`src/rtl/dp_ram_rd_arb_pkg.sv`:
```
// Shared types and helpers for the dual-requester dp_ram read-port arbiter.
// Holds the FSM state encoding, port index constants and one-hot conversion helpers.
package dp_ram_rd_arb_pkg;

    typedef enum logic {
        ST_IDLE  = 1'b0,
        ST_BURST = 1'b1
    } state_t;

    localparam logic PORT0 = 1'b0;
    localparam logic PORT1 = 1'b1;

    function automatic logic [1:0] port_onehot(input logic idx);
        return (idx == PORT1) ? 2'b10 : 2'b01;
    endfunction

    function automatic logic onehot_port(input logic [1:0] oh);
        return oh[1] ? PORT1 : PORT0;
    endfunction

endpackage

```
`src/rtl/dp_ram_rd_arb_if.sv`:
```
// Requester handshakes plus the dp_ram read-port connection, bundled for the arbiter.
// The master side is the consumers and the RAM; the slave side is the arbiter itself.
interface dp_ram_rd_arb_if #(
    parameter int adr_width = 11,
    parameter int dat_width = 8,
    parameter int len_width = 4
);
    logic                 req_0;
    logic [adr_width-1:0] adr_0;
    logic [len_width-1:0] len_0;
    logic                 gnt_0;
    logic                 rvalid_0;
    logic                 rlast_0;

    logic                 req_1;
    logic [adr_width-1:0] adr_1;
    logic [len_width-1:0] len_1;
    logic                 gnt_1;
    logic                 rvalid_1;
    logic                 rlast_1;

    logic [dat_width-1:0] rdat;
    logic                 busy;
    logic [adr_width-1:0] ram_adr;
    logic [dat_width-1:0] ram_dat;

    modport master (
        output req_0, adr_0, len_0, req_1, adr_1, len_1, ram_dat,
        input  gnt_0, rvalid_0, rlast_0, gnt_1, rvalid_1, rlast_1, rdat, busy, ram_adr
    );

    modport slave (
        input  req_0, adr_0, len_0, req_1, adr_1, len_1, ram_dat,
        output gnt_0, rvalid_0, rlast_0, gnt_1, rvalid_1, rlast_1, rdat, busy, ram_adr
    );
endinterface

```
`src/rtl/dp_ram_rd_arb_rr_arb2.sv`:
```
// Two-way round-robin picker: a lone requester always wins, a tie goes to the favoured port.
// The favour pointer flips to the other port on every accepted grant.
module rr_arb2
    import dp_ram_rd_arb_pkg::*;
(
    input  logic       clk,
    input  logic       rst_n,
    input  logic [1:0] req_i,
    input  logic       advance_i,
    output logic [1:0] grant_o
);

    logic ptr_q;
    logic ptr_d;

    always_comb begin
        grant_o = req_i;
        if (req_i == 2'b11) begin
            grant_o = port_onehot(ptr_q);
        end
        ptr_d = ptr_q;
        if (advance_i && (req_i != 2'b00)) begin
            ptr_d = ~onehot_port(grant_o);
        end
    end

    always_ff @(posedge clk or negedge rst_n) begin
        if (!rst_n) begin
            ptr_q <= PORT0;
        end else begin
            ptr_q <= ptr_d;
        end
    end

endmodule

```
`src/rtl/dp_ram_rd_arb.sv`:
```
// Shares one dp_ram read port between two burst requesters with round-robin arbitration.
// A granted burst owns the port until its last beat; responses follow the RAM's 1-cycle read latency.
module dp_ram_rd_arb
    import dp_ram_rd_arb_pkg::*;
#(
    parameter int adr_width = 11,
    parameter int dat_width = 8,
    parameter int len_width = 4
) (
    input  logic           clk,
    input  logic           rst_n,
    dp_ram_rd_arb_if.slave bus
);

    localparam logic [adr_width-1:0] ADR_ONE = adr_width'(1);
    localparam logic [len_width-1:0] CNT_ONE = len_width'(1);

    state_t               state_q, state_d;
    logic                 owner_q, owner_d;
    logic [adr_width-1:0] cur_adr_q, cur_adr_d;
    logic [len_width-1:0] cnt_q, cnt_d;
    logic [1:0]           arb_gnt;
    logic [1:0]           gnt;
    logic                 advance;

    logic                 vld_p1_q;
    logic                 last_p1_q;
    logic                 own_p1_q;
    logic [dat_width-1:0] rdat_p1;

    rr_arb2 u_arb (
        .clk       (clk),
        .rst_n     (rst_n),
        .req_i     ({bus.req_1, bus.req_0}),
        .advance_i (advance),
        .grant_o   (arb_gnt)
    );

    always_comb begin
        state_d   = state_q;
        owner_d   = owner_q;
        cur_adr_d = cur_adr_q;
        cnt_d     = cnt_q;
        gnt       = 2'b00;
        advance   = 1'b0;
        unique case (state_q)
            ST_IDLE: begin
                advance = 1'b1;
                if (arb_gnt != 2'b00) begin
                    gnt       = arb_gnt;
                    owner_d   = onehot_port(arb_gnt);
                    cur_adr_d = arb_gnt[1] ? bus.adr_1 : bus.adr_0;
                    cnt_d     = arb_gnt[1] ? bus.len_1 : bus.len_0;
                    state_d   = ST_BURST;
                end
            end
            ST_BURST: begin
                // The address counter wraps naturally at the top of the RAM.
                cur_adr_d = cur_adr_q + ADR_ONE;
                cnt_d     = cnt_q - CNT_ONE;
                if (cnt_q == '0) begin
                    state_d = ST_IDLE;
                end
            end
            default: state_d = ST_IDLE;
        endcase
    end

    always_ff @(posedge clk or negedge rst_n) begin
        if (!rst_n) begin
            state_q   <= ST_IDLE;
            owner_q   <= PORT0;
            cur_adr_q <= '0;
        end else begin
            state_q   <= state_d;
            owner_q   <= owner_d;
            cur_adr_q <= cur_adr_d;
        end
    end

    always_ff @(posedge clk) begin
        cnt_q <= cnt_d;
    end

    // Response stage: aligns beat tags with the data the RAM returns one cycle later.
    always_ff @(posedge clk or negedge rst_n) begin
        if (!rst_n) begin
            vld_p1_q  <= 1'b0;
            last_p1_q <= 1'b0;
            own_p1_q  <= PORT0;
        end else begin
            vld_p1_q  <= (state_q == ST_BURST);
            last_p1_q <= (state_q == ST_BURST) && (cnt_q == '0);
            own_p1_q  <= owner_q;
        end
    end

    assign rdat_p1 = bus.ram_dat;

    assign bus.gnt_0    = gnt[0];
    assign bus.gnt_1    = gnt[1];
    assign bus.rvalid_0 = vld_p1_q  && (own_p1_q == PORT0);
    assign bus.rvalid_1 = vld_p1_q  && (own_p1_q == PORT1);
    assign bus.rlast_0  = last_p1_q && (own_p1_q == PORT0);
    assign bus.rlast_1  = last_p1_q && (own_p1_q == PORT1);
    assign bus.rdat     = rdat_p1;
    assign bus.busy     = (state_q == ST_BURST);
    assign bus.ram_adr  = cur_adr_q;

endmodule

```
`src/flat_wrapper.sv`:
```
// flat-port wrapper written by rule: the top's interface ports become plain ports
module dp_ram_rd_arb_flat import dp_ram_rd_arb_pkg::*;
#(
    parameter int adr_width = 11,
    parameter int dat_width = 8,
    parameter int len_width = 4
)
  (clk, rst_n, bus_req_0, bus_adr_0, bus_len_0, bus_req_1, bus_adr_1, bus_len_1, bus_ram_dat, bus_gnt_0, bus_rvalid_0, bus_rlast_0, bus_gnt_1, bus_rvalid_1, bus_rlast_1, bus_rdat, bus_busy, bus_ram_adr);
  dp_ram_rd_arb_if #(.adr_width(adr_width), .dat_width(dat_width), .len_width(len_width)) bus_i ();
  input  logic clk;
  input  logic rst_n;
  input wire logic [$bits(bus_i.req_0)-1:0] bus_req_0;
  input wire logic [$bits(bus_i.adr_0)-1:0] bus_adr_0;
  input wire logic [$bits(bus_i.len_0)-1:0] bus_len_0;
  input wire logic [$bits(bus_i.req_1)-1:0] bus_req_1;
  input wire logic [$bits(bus_i.adr_1)-1:0] bus_adr_1;
  input wire logic [$bits(bus_i.len_1)-1:0] bus_len_1;
  input wire logic [$bits(bus_i.ram_dat)-1:0] bus_ram_dat;
  output wire logic [$bits(bus_i.gnt_0)-1:0] bus_gnt_0;
  output wire logic [$bits(bus_i.rvalid_0)-1:0] bus_rvalid_0;
  output wire logic [$bits(bus_i.rlast_0)-1:0] bus_rlast_0;
  output wire logic [$bits(bus_i.gnt_1)-1:0] bus_gnt_1;
  output wire logic [$bits(bus_i.rvalid_1)-1:0] bus_rvalid_1;
  output wire logic [$bits(bus_i.rlast_1)-1:0] bus_rlast_1;
  output wire logic [$bits(bus_i.rdat)-1:0] bus_rdat;
  output wire logic [$bits(bus_i.busy)-1:0] bus_busy;
  output wire logic [$bits(bus_i.ram_adr)-1:0] bus_ram_adr;
  assign bus_i.req_0 = bus_req_0;
  assign bus_i.adr_0 = bus_adr_0;
  assign bus_i.len_0 = bus_len_0;
  assign bus_i.req_1 = bus_req_1;
  assign bus_i.adr_1 = bus_adr_1;
  assign bus_i.len_1 = bus_len_1;
  assign bus_i.ram_dat = bus_ram_dat;
  assign bus_gnt_0 = bus_i.gnt_0;
  assign bus_rvalid_0 = bus_i.rvalid_0;
  assign bus_rlast_0 = bus_i.rlast_0;
  assign bus_gnt_1 = bus_i.gnt_1;
  assign bus_rvalid_1 = bus_i.rvalid_1;
  assign bus_rlast_1 = bus_i.rlast_1;
  assign bus_rdat = bus_i.rdat;
  assign bus_busy = bus_i.busy;
  assign bus_ram_adr = bus_i.ram_adr;
  dp_ram_rd_arb #(.adr_width(adr_width), .dat_width(dat_width), .len_width(len_width)) u_core (.clk(clk), .rst_n(rst_n), .bus(bus_i));
endmodule
```
`config.mk`:
```
export PLATFORM = ihp-sg13g2
export DESIGN_NAME = dp_ram_rd_arb_flat
export DESIGN_NICKNAME = d
export VERILOG_FILES = /design/src/rtl/dp_ram_rd_arb_pkg.sv /design/src/rtl/dp_ram_rd_arb_if.sv /design/src/rtl/dp_ram_rd_arb_rr_arb2.sv /design/src/rtl/dp_ram_rd_arb.sv /design/src/flat_wrapper.sv
export SDC_FILE = /design/constraint.sdc
export NUM_CORES = 1
export LEC_CHECK = 0
export ABC_AREA = 1
export BUFFER_PORTS_ARGS = -buffer_cell sg13g2_buf_2
export CAP_MARGIN = 10
export CORE_MARGIN = 25
export CORE_UTILIZATION = 44
export CTS_BUF_LIST = sg13g2_buf_8
export DETAILED_ROUTE_END_ITERATION = 6
export PLACE_DENSITY = 0.72
export SLEW_MARGIN = 20
export SYNTH_ARGS = -nofsm -noshare
export SYNTH_HDL_FRONTEND = slang
export SYNTH_SLANG_ARGS = --single-unit
```
`constraint.sdc`:
```
create_clock -name clk -period 1.4 [get_ports clk]
set_input_delay 0.14 -clock clk [delete_from_list [all_inputs] [get_ports clk]]
set_output_delay 0.14 -clock clk [all_outputs]
set_load 0.005 [all_outputs]
```
Word-level counts from Yosys, hierarchy flattened
Cells that the tools add are included.
{"block": "classes", "n_addsub": 2, "eq_ne": 2, "mux": 15, "bitwise": 3, "reduce_logical": 10}
{"operator": "$mux W11", "count": 2}
{"operator": "$pmux W11 S2", "count": 1}
{"operator": "$add A11 B1 Y11 const B", "count": 1}
{"operator": "$mux W2", "count": 4}
{"operator": "$mux W4", "count": 2}
{"operator": "$pmux W4 S2", "count": 1}
{"operator": "$logic_and A1 B1 Y1", "count": 6}
{"operator": "$logic_not A4 Y1", "count": 1}
{"operator": "$mux W1", "count": 4}
{"operator": "$reduce_bool A2 Y1", "count": 2}
{"operator": "$sub A4 B1 Y4 const B", "count": 1}
{"operator": "$not A1 Y1", "count": 3}
{"operator": "$eq A2 B2 Y1 const B", "count": 1}
{"operator": "$ne A2 B1 Y1 const B", "count": 1}
{"operator": "$pmux W1 S2", "count": 1}
{"operator": "$reduce_and A2 Y1", "count": 1}
{"block": "word_totals", "regBits": 21, "in_bits": 42, "output_inout_bits": 26, "wordCells": 40}

Depth between registers and ports, before layout
Gate-level depths: netlist of the first run.
{"block": "depth", "depth_word": 5, "depth_mapped": 9, "mapped_depth_nobuf": 9}

By module
Synthesis of the first run repeated with hierarchy kept, for this count alone.
{"block": "unflattened", "cells_unflattened": 161, "area_unflattened_um2": 2247.6}
{"module": "dp_ram_rd_arb", "instances": 1, "cells_per_inst": 151, "area_each_um2": 2124.2, "seq_area_each_um2": 979.8}
{"module": "rr_arb2", "instances": 1, "cells_per_inst": 10, "area_each_um2": 123.4, "seq_area_each_um2": 49.0}

Worst setup path before layout of the first run
Ideal clock, no wire load.
{"block": "synth_timing", "kind": "register -> register", "start": "reg u_core.cur_adr_q[0] (netlist: u_core.bus.ram_adr[0])", "end": "reg u_core.cur_adr_q[10] (netlist: u_core.bus.ram_adr[10])", "setup_ns": 0.119, "arrival_time_ns": 0.978, "required_time_ns": 1.281, "slack_ns": 0.303, "path_stages_with_launch": 10, "path_buffers": 0, "synth_period_minus_slack_ns": 1.097, "path_cell_list": "dfrbpq_1 -> nand2_2 -> nor3_2 -> nand4_1 -> nor3_2 -> nand2_2 -> nand2_2 -> nand3_1 -> nand2_1 -> nand2_1"}
{"block": "synth_via", "elab_chain_len": 2}
{"item": "from (decl)", "line_no": "dp_ram_rd_arb.sv:20", "rtl": "logic [adr_width-1:0] cur_adr_q, cur_adr_d;"}
{"item": "from (signal assigned)", "line_no": "dp_ram_rd_arb.sv:77", "rtl": "cur_adr_q <= cur_adr_d;"}
{"item": "$add A11 B1 Y11", "line_no": "dp_ram_rd_arb.sv:59", "rtl": "cur_adr_d = cur_adr_q + ADR_ONE;"}
{"item": "$pmux W11 S2", "line_no": "dp_ram_rd_arb.sv:46", "rtl": "unique case (state_q)"}
Every way passes these cells.
A chain may end at the register's enable or synchronous reset.

Final worst setup path of the first run
Ends and elaborated chain as after synthesis.

==> out/summary.md, run 1 <==
* **Max-cap violations** 0
* **antenna diode instance count** 0
* **Arr. time, crit path** 1.31 ns
* **detailed router's first-iteration violation count** 94
* **Sum Neg Setup Slack** 0 ns
* **power per cell area** 969 nW/um^2
* **max-slew violations** 0
* **total setup violations reported at the end of the flow** 0
* **detailed-route DRC error count** 0
* **CTS Buffer Depth** 2
* **cell area after layout** 2900 um^2
* **CTS root buffer** buf_8
* **starting density of the core** 0.476
* **register area share after synthesis** 0.442
* **Metal4 Routed Length** 134 um
* **number of vias per cell** 5.63
* **number of max-fanout violations in the final report** 0
* **net total in the final layout** 274
* **end of the worst register-to-register path** u_core.bus.ram_adr[10]
* **Crit path buffers/inverters** 0
* **share of power burned in the clock network** 0.154
* **cell area after placement** 2760 um^2
* **worst reg-to-reg setup slack** 0.12 ns
* **global routing usage summed across all routing layers** 0.0536
* **y dimension of the die** 123 um
* **vias in the first global route** 1317
* **min cycle time layout** 1.28 ns
* **Worst-Skew Late Latency** 0.14 ns
* **final non-filler cell total** 233
* **combinational share of power** 0.348
* **Static Leakage** 140 nW
* **worst-case hold slack** 0.186 ns
* **dominant cell type by area after synthesis** dfrbpq_1
* **Slew @ Worst Pin** 0.230 ns
* **crit path cell chain** nand2_2, nor3_2, nand4_1, nor3_2, nand2_2, nand2_2, nand3_1, nand2_1, nand2_1
* **internal power of the cells** 1.95 mW
* **standard-cell row count** 18
* **class of the most critical hold timing path** primary input to async pin
* **clock-pin slew of the registers on the worst-case setup and hold paths** 0.03 ns
* **Worst Setup Slack post-DPL** 0.146 ns
* **average wire per standard cell** 25.2 um
* **max incr delay on CP** 0.25 ns
* **share of cells above drive strength 1** 0.275
* **Yosys top cell area share** 0.442
* **wire length the detailed router placed on Metal2** 3390 um
* **Total Power** 2.80 mW
* **startpoint type of the worst setup path** register
* **Chip Width** 123 um
* **Synth Warn #** 1
* **synthesized flop and latch total** 21
* **most used cells in the layout excluding fill and tap cells** 52 x buf_2, 37 x inv_1, 21 x o21ai_1, 21 x dfrbpq_1, 16 x nand2_1
* **Gates resized, CTS repair** 0
* **number of vias in the routed layout** 1311
* **worst reg2reg path depth** 9
* **switching power share of the total** 0.304
* **tap cells** 0
* **1st-pass router iterations** 4
* **IO Port Bufs** 51
* **sum of Metal3 wire segment lengths after detailed routing** 2340 um
* **overall overflow remaining after global route** 0
* **number of standard cells after synthesis** 172
* **worst max-slew margin expressed relative to the limit** 0.908
* **result of the run** finished, final reports clean
* **instance count after placement with tap cells included** 225
* **antenna viol nets, final** 0
* **Yosys cell types** 22
* **Crit path required time** 1.42 ns
* **top cells by area, synth** dfrbpq_1 44%, o21ai_1 8.2%, inv_1 7.9%, a22oi_1 6.1%, nand2_1 5.0%
* **switching power summed over all nets** 0.852 mW
* **CTS Buf Count** 5
* **mean area per synthesized cell** 13.5 um^2
* **crit share post-route** 0.915
* **overall die area** 15100 um^2
* **area of the mapped netlist** 2330 um^2
* **initial antenna violation count** 0
* **maximum number of pins on one net before global-route repair** 9
* **total count of hold-check failures in the final report** 0
* **top fanout value on the critical path** 6
* **H-tree lvl count** 2
* **Worst Setup End Kind** register
* **global-route wire length before repair** 8960 um
* **final core area utilization** 0.591
* **clock tree from TritonCTS** done
* **leading cell type in the layout, fill and taps excluded** buf_2
* **core area** 4900 um^2
* **post-route setup slack** 0.119 ns
* **Flop pwr share** 0.498
* **GPL Wtd Cong** 0.522
* **total clock sinks** 21
* **Crit Path Category** register to register
* **count of pins on the block boundary** 68
* **beginning of the worst register-to-register path** u_core.bus.ram_adr[0]
* **clock skew** 0.00412 ns
* **CP max stage cell** dfrbpq_1
* **hold buffer count at CTS** 0
* **Worst path most repeated cell** nand2_2
* **setup repair after global routing missed its margin** no
* **cell family with the largest share of critical-path delay** simple AND/OR/NAND/NOR gates
* **wire length after detailed routing** 5860 um
* **maximum VDD drop** 23.6 mV
* **hpwl dp** 4870 um
* **buffer count from post-CTS setup fixing** 0
* **maximum clock frequency** 0.780 GHz
* **area added between synthesis and finish** 24.3%
-- flip-flops by register name (all words and copies together), names as in the netlist --
name,count
u_core.bus.ram_adr,11
u_core.cnt_q,4
u_core.bus.busy,1
u_core.last_p1_q,1
u_core.own_p1_q,1
u_core.owner_q,1
u_core.u_arb.ptr_q,1
u_core.vld_p1_q,1
-- layer usage --
layer / up-vias / part of all wire / track usage
Metal2: 591 / 0.58 / 0.146
Metal1: 688 / - / -
Metal3: 32 / 0.40 / 0.0767
Metal4: 0 / 0.023 / 0
Metal5: - / 0 / 0
-- power groups by stage --
stage	Sequential, mW	Combinational, mW	Clock [mW]
2_1_floorplan	1.37	0.642	0
3_3_place_gp	1.40	0.966	0
3_5_place_dp	1.41	0.978	0
4_1_cts	1.40	0.988	0.440
5_1_grt	1.43	1.11	0.467
6_report	1.40	0.975	0.432
-- worst reg2reg max path, stage by stage (launching register included) --
cell	delay (ns)
dfrbpq_1	0.25
nand2_2	0.09
nor3_2	0.15
nand4_1	0.22
nor3_2	0.17
nand2_2	0.09
nand2_2	0.04
nand3_1	0.07
nand2_1	0.05
nand2_1	0.05
-- cell type report --
cell class	instances	area, um^2
clock inverters	3	16.3
tie cells	4	29.0
clock buffers	5	118
fillers	287	2000
repair buffers	64	559
multi-input cells	101	953
flip-flops and latches	21	1030
inverters	35	192
-- cells by family after synthesis --
| kind of cell | after synthesis | share of synthesized area |
|---|---|---|
| and+or+nand+nor | 52 | 0.196 |
| AOI/OAI and AO/OA | 49 | 0.213 |
| buffers and inverters | 49 | 0.146 |
| DFF | 21 | 0.442 |
| other | 1 | 0.00312 |
-- synth_stat cells --
cell	instances
tiehi	1
inv_1	34
nand2_2	3
a221oi_1	1
a21oi_2	1
nor3_2	2
nor3_1	2
nand2_1	16
nand4_1	3
buf_8	2
dfrbpq_1	21
buf_1	10
a21oi_1	8
nor2_1	7
buf_4	2
nand3_1	8
nor2b_1	2
inv_2	1
nand2b_1	9
o21ai_1	21
a21o_1	5
a22oi_1	13
-- worst max path at each step --
stage	startpoint	to	slack (ns)	depth (start not counted)
floorplan	u_core.bus.ram_adr[0]	u_core.bus.ram_adr[10]	0.30	9
global placement	u_core.bus.ram_adr[0]	u_core.bus.ram_adr[10]	0.23	9
detailed placement	u_core.bus.busy	u_core.cnt_q[3]	0.15	7
CTS	u_core.bus.busy	u_core.cnt_q[3]	0.14	7
global route	u_core.bus.busy	u_core.bus.ram_adr[8]	0.01	7
finish	u_core.bus.ram_adr[0]	u_core.bus.ram_adr[10]	0.12	9
Note: power is estimated with default switching activity, not from simulation.
==> inputs of run 2 (changes only) <==
==> constraint.sdc (replaced) <==
create_clock -name clk -period 1.4 [get_ports clk]
set_input_delay 0.14 -clock clk [delete_from_list [all_inputs] [get_ports clk]]
set_output_delay 0.14 -clock clk [all_outputs]
set_load 0.05 [all_outputs]
==> run 2 against run 1 <==
  * Final area is 1.0% higher
  * Sequential power hardly changed
  * Register-to-register slack better by 0.08 ns
  * Combinational power is 42% higher
  * Largest power group unchanged
==> out/summary.md, run 2 (synthesis results as in run 1) <==
* **maximum VDD drop** 4.71 mV, -80%
* **global-route wire length before repair** 9010 um, +0.48%
* **Crit Path Category** register to register
* **buffer count from post-CTS setup fixing** 0, unchanged
* **detailed router's first-iteration violation count** 84, -11%
* **net total in the final layout** 278, +1.5%
* **Slew @ Worst Pin** 0.237 ns, +0.00700 ns
* **maximum clock frequency** 0.832 GHz, +6.7%
* **area added between synthesis and finish** 25.5%
* **Total Power** 3.20 mW, +14%
* **Static Leakage** 141 nW, +0.59%
* **number of max-fanout violations in the final report** 0, unchanged
* **min cycle time layout** 1.20 ns, -0.0800 ns
* **overall overflow remaining after global route** 0, unchanged
* **final non-filler cell total** 237, +1.7%
* **standard-cell row count** 18, unchanged
* **total count of hold-check failures in the final report** 0, unchanged
* **maximum number of pins on one net before global-route repair** 9, unchanged
* **total setup violations reported at the end of the flow** 0, unchanged
* **H-tree lvl count** 2, unchanged
* **antenna viol nets, final** 0, unchanged
* **total area of multi-input combinational cells** 953 um^2, unchanged
* **antenna diode instance count** 0, unchanged
* **clock-pin slew of the registers on the worst-case setup and hold paths** 0.03 ns, about the same
* **max-slew violations** 0, unchanged
* **instance count after placement with tap cells included** 229, +1.8%
* **crit share post-route** 0.858, -0.0571
* **Gates resized, CTS repair** 0, unchanged
* **IO Port Bufs** 51, unchanged
* **leading cell type in the layout, fill and taps excluded** buf_2
* **top fanout value on the critical path** 6, unchanged
* **clock tree from TritonCTS** done
* **global routing usage summed across all routing layers** 0.0539, +0.000326
* **result of the run** finished, final reports clean
* **worst max-slew margin expressed relative to the limit** 0.905, -0.00279
* **initial antenna violation count** 0, unchanged
* **clock skew** 0.00443 ns, +0.000309 ns
* **1st-pass router iterations** 4, unchanged
* **number of vias per cell** 5.66, +0.56%
* **Register Area** 1030 um^2, unchanged
* **Arr. time, crit path** 1.21 ns, -0.10 ns
* **Worst Setup End Kind** register
* **average wire per standard cell** 24.6 um, -2.1%
* **Crit path required time** 1.41 ns, about the same
* **worst-case hold slack** 0.187 ns, +0.00111 ns
* **setup repair after global routing missed its margin** no
* **Worst-Skew Late Latency** 0.14 ns, about the same
* **hold buffer count at CTS** 0, unchanged
* **count of pins on the block boundary** 68, unchanged
* **total clock sinks** 21, unchanged
* **Max-cap violations** 0, unchanged
* **vias in the first global route** 1332, +1.1%
* **hpwl dp** 4920 um, +0.99%
* **Filler cells** 277, -3.5%
* **y dimension of the die** 123 um, unchanged
* **starting density of the core** 0.476, unchanged
* **number of vias in the routed layout** 1341, +2.3%
* **CTS Buf Count** 5, unchanged
* **class of the most critical hold timing path** primary input to async pin
* **wire length after detailed routing** 5840 um, -0.44%
* **power per cell area** 1090 nW/um^2, +13%
* **CTS root buffer** buf_8
* **tap cells** 0, unchanged
* **GPL Wtd Cong** 0.519, -0.52%
* **startpoint type of the worst setup path** register
* **core area** 4900 um^2, unchanged
* **max FFs per register** 11, unchanged
* **overall die area** 15100 um^2, unchanged
* **most used cells in the layout excluding fill and tap cells** 52 x buf_2, 37 x inv_1, 21 x o21ai_1, 21 x dfrbpq_1
* **share of cells above drive strength 1** 0.270, -0.00464
* **CTS Buffer Depth** 2, unchanged
* **detailed-route DRC error count** 0, unchanged
* **Sum Neg Setup Slack** 0 ns, unchanged
* **Chip Width** 123 um, unchanged
run 2: cell types whose count changed in the layout (fill, tap and decap cells not counted):
cell and delta:
buf_1 +4
run 2: worst max-delay path, cell delays in order, from the launching register on:
cell	delay, ns
dfrbpq_1	0.24
nand2_2	0.08
nor3_2	0.13
nand4_1	0.18
nor3_2	0.16
inv_1	0.07
o21ai_1	0.11
a22oi_1	0.10
run 2: per-layer routing:
| metal | up-vias | wire, um | GRT usage |
|---|---|---|---|
| Metal3 | 36 | 2260 | 0.0755 |
| Metal1 | 696 | - | - |
| Metal4 | 0 | 90 | 0 |
| Metal2 | 609 | 3490 | 0.149 |
| Metal5 | - | 0 | 0 |
run 2: final timing paths:
check | slack [ns] | from | cells past startpoint | to
max | 0.20 | u_core.bus.ram_adr[0] | 7 | u_core.bus.ram_adr[8]
min | 0.19 | rst_n | 1 | u_core.last_p1_q
max reg2reg | 0.20 | u_core.bus.ram_adr[0] | 7 | u_core.bus.ram_adr[8]
min reg2reg | 0.21 | u_core.owner_q | 0 | u_core.own_p1_q
max in group asynchronous | 0.91 | rst_n | 2 | u_core.bus.ram_adr[6]
min in group clk | 0.21 | u_core.owner_q | 0 | u_core.own_p1_q
run 2: layout make-up:
type | count | share of cell area
flip-flops and latches | 21 | 0.352
multi-input cells | 101 | 0.326
repair buffers | 68 | 0.201
inverters | 35 | 0.0658
clock buffers | 5 | 0.0403
tie cells | 4 | 0.00993
clock inverters | 3 | 0.00558
run 2: through the flow:
step	utilization	cell area (um^2)	worst slack [ns]
2_1_floorplan	-	2350	0.123
3_3_place_gp	0.570	2790	0.234
3_5_place_dp	0.570	2790	0.213
4_1_cts	0.597	2920	0.197
5_1_grt	0.597	2920	0.0906
6_report	0.597	2920	0.199
run 2: where the power goes:
| part | switching, mW | internal (mW) | total [mW] |
|---|---|---|---|
| logic | 0.912 | 0.467 | 1.38 |
| registers | 0.148 | 1.24 | 1.38 |
| clock network | 0.165 | 0.270 | 0.435 |
| total | 1.22 | 1.97 | 3.20 |
==> inputs of run 3 (changes only) <==
--- a/config.mk
+++ b/config.mk
@@ -10,7 +10,7 @@
 export CAP_MARGIN = 10
 export CORE_MARGIN = 25
 export CORE_UTILIZATION = 44
-export CTS_BUF_LIST = sg13g2_buf_8
+export CTS_BUF_LIST = sg13g2_buf_2
 export DETAILED_ROUTE_END_ITERATION = 6
 export PLACE_DENSITY = 0.72
 export SLEW_MARGIN = 20
==> constraint.sdc (replaced) <==
create_clock -name clk -period 1.2 [get_ports clk]
set_input_delay 0.12 -clock clk [delete_from_list [all_inputs] [get_ports clk]]
set_output_delay 0.12 -clock clk [all_outputs]
set_load 0.05 [all_outputs]
==> run 3 against run 2 <==
  * Worst hold slack lost 0.090 ns
  * Largest cell class unchanged
  * Power rose by 11%
  * Clock power shrank 42%
  * Utilization increased by 0.15 points
  * Register-to-register slack got worse by 0.13 ns
  * Combinational power up 19%
  * Final cell count is 3.0% higher
  * Global-route usage grew 0.065 points
  * Critical path type unchanged
  * Fmax grew 6.3%
  * Setup slack got worse by 0.13 ns
  * Non-clock buffer count is 7 higher
  * Clock-buffer cell count did not move
==> out/summary.md, run 3 (synthesis results as in run 1) <==
* **result of the run** finished, final reports clean
* **cell family with the largest share of critical-path delay** simple AND/OR/NAND/NOR gates
* **maximum clock frequency** 0.885 GHz, +6.3%
* **power per cell area** 1210 nW/um^2, +10%
* **number of max-fanout violations in the final report** 0, unchanged
* **Slew @ Worst Pin** 0.233 ns, -0.00406 ns
* **Worst-Skew Late Latency** 0.21 ns, +0.07 ns
* **final core area utilization** 0.599, +0.00148
* **hpwl dp** 4790 um, -2.6%
* **max-slew violations** 0, unchanged
* **CTS root buffer** buf_2
* **Worst path most repeated cell** nand2_2
* **standard-cell row count** 18, unchanged
* **share of cells above drive strength 1** 0.295, +0.0250
* **Arr. time, crit path** 1.23 ns, +0.02 ns
* **initial antenna violation count** 0, unchanged
* **worst-case hold slack** 0.0972 ns, -0.0900 ns
* **core area** 4900 um^2, unchanged
* **global-route wire length before repair** 9110 um, +1.1%
* **CP max stage cell** dfrbpq_2
* **min cycle time layout** 1.13 ns, -0.0716 ns
* **global routing usage summed across all routing layers** 0.0545, +0.000652
* **worst max-slew margin expressed relative to the limit** 0.907, +0.00162
* **IO Port Bufs** 51, unchanged
* **total area of multi-input combinational cells** 953 um^2, unchanged
* **overall overflow remaining after global route** 0, unchanged
* **Register Area** 1040 um^2, +0.88%
* **detailed router's first-iteration violation count** 93, +11%
* **leading cell type in the layout, fill and taps excluded** buf_2
* **maximum number of pins on one net before global-route repair** 9, unchanged
* **crit path cell chain** nand2_2, nor3_2, nand4_1, nor3_2, nand2_2, nand2_2, nand3_1, nand2_1, nand2_1
* **setup repair after global routing missed its margin** yes
* **startpoint type of the worst setup path** register
* **max FFs per register** 11, unchanged
* **area added between synthesis and finish** 25.9%
* **vias in the first global route** 1333, +0.075%
* **Chip Width** 123 um, unchanged
* **Worst Setup End Kind** register
* **maximum VDD drop** 8.61 mV, +83%
* **wire length after detailed routing** 5900 um, +1.2%
* **crit share post-route** 0.942, +0.0834
* **end of the worst register-to-register path** u_core.bus.ram_adr[10]
* **max incr delay on CP** 0.23 ns, about the same
* **number of vias per cell** 5.55, -2.0%
* **top fanout value on the critical path** 5, -1
* **total setup violations reported at the end of the flow** 0, unchanged
* **H-tree lvl count** 2, unchanged
* **Crit path buffers/inverters** 0, -1
* **CTS Buf Count** 5, unchanged
* **worst reg2reg path depth** 9, +2
* **most used cells in the layout excluding fill and tap cells** 58 x buf_2, 36 x inv_1, 21 x o21ai_1, 21 x buf_1
* **GPL Wtd Cong** 0.510, -1.6%
* **CTS Buffer Depth** 2, unchanged
* **antenna diode instance count** 0, unchanged
* **Filler cells** 297, +7.2%
* **average wire per standard cell** 24.2 um, -1.7%
* **total count of hold-check failures in the final report** 0, unchanged
* **Total Power** 3.53 mW, +11%
* **Crit Path Category** register to register
* **y dimension of the die** 123 um, unchanged
* **count of pins on the block boundary** 68, unchanged
* **clock skew** 0.0118 ns, +0.00737 ns
* **class of the most critical hold timing path** primary input to async pin
* **clock-pin slew of the registers on the worst-case setup and hold paths** 0.07 ns, +0.04 ns
* **1st-pass router iterations** 4, unchanged
* **Sum Neg Setup Slack** 0 ns, unchanged
* **Crit path required time** 1.30 ns, -0.11 ns
* **total clock sinks** 21, unchanged
* **antenna viol nets, final** 0, unchanged
* **overall die area** 15100 um^2, unchanged
* **tap cells** 0, unchanged
* **starting density of the core** 0.476, unchanged
* **beginning of the worst register-to-register path** u_core.bus.ram_adr[0]
* **Max-cap violations** 0, unchanged
* **clock tree from TritonCTS** done
* **detailed-route DRC error count** 0, unchanged
* **number of vias in the routed layout** 1353, +0.89%
* **worst reg-to-reg setup slack** 0.07 ns, -0.13 ns
* **Static Leakage** 135 nW, -3.9%
* **net total in the final layout** 285, +2.5%
## run 3: changes by cell type in the layout (fill, tap and decap cells not counted), sizes merged
| cell | change |
|---|---|
| buf | +7 |
## run 3: cell type report
type | instances | share of cell area
clock inverter | 3 | 0.00557
multi-input combinational | 101 | 0.325
timing repair buffer | 75 | 0.224
tie | 4 | 0.00990
inverter | 35 | 0.0662
sequential | 21 | 0.354
clock buffer | 5 | 0.0155
## run 3: how the worst max path moves through the flow
stage | start | endpoint | slack (ns) | cells after the start
after global placement | u_core.bus.ram_adr[0] | u_core.bus.ram_adr[10] | 0.15 | 9
after CTS | u_core.u_arb.ptr_q | bus_gnt_1 | 0.04 | 4
after global routing | u_core.bus.ram_adr[0] | u_core.bus.ram_adr[10] | -0.008 | 9
after detailed placement | u_core.bus.ram_adr[0] | u_core.bus.ram_adr[10] | 0.12 | 9
after floorplan | u_core.bus.ram_adr[0] | u_core.bus.ram_adr[10] | 0.03 | 9
final | u_core.bus.ram_adr[0] | u_core.bus.ram_adr[10] | 0.07 | 9
## run 3: report_power, final
part / internal, mW / switching (mW)
logic: 0.584 / 1.06
clock network: 0.0910 / 0.162
registers: 1.45 / 0.189
total: 2.12 / 1.41
## run 3: repair_timing
action / CTS / global route
hold buffers: 0 / 0
resized for setup: 0 / 2
setup endpoints to repair: 0 / 5
setup buffers: 0 / 6
## run 3: metrics by stage
stage | area [um^2] | instances | worst slack (ns)
floorplan | 2360 | 175 | 0.0279
global placement | 2820 | 230 | 0.148
detailed placement | 2820 | 230 | 0.122
CTS | 2880 | 238 | 0.0352
global route | 2930 | 244 | -0.00821
finish | 2930 | 244 | 0.0702
## run 3: worst reg2reg max path: stages (launching register included)
cell and delay (ns):
dfrbpq_2 0.23, nand2_2 0.07, nor3_2 0.08, nand4_1 0.18, nor3_2 0.20, nand2_2 0.09, nand2_2 0.04, nand3_1 0.06
nand2_1 0.04, nand2_1 0.04
## run 3: routing by layer
layer	GRT usage	up-vias	wire length, um
Metal5	0	-	0
Metal4	0.000298	0	147
Metal3	0.0762	28	2340
Metal2	0.150	613	3410
Metal1	-	712	-
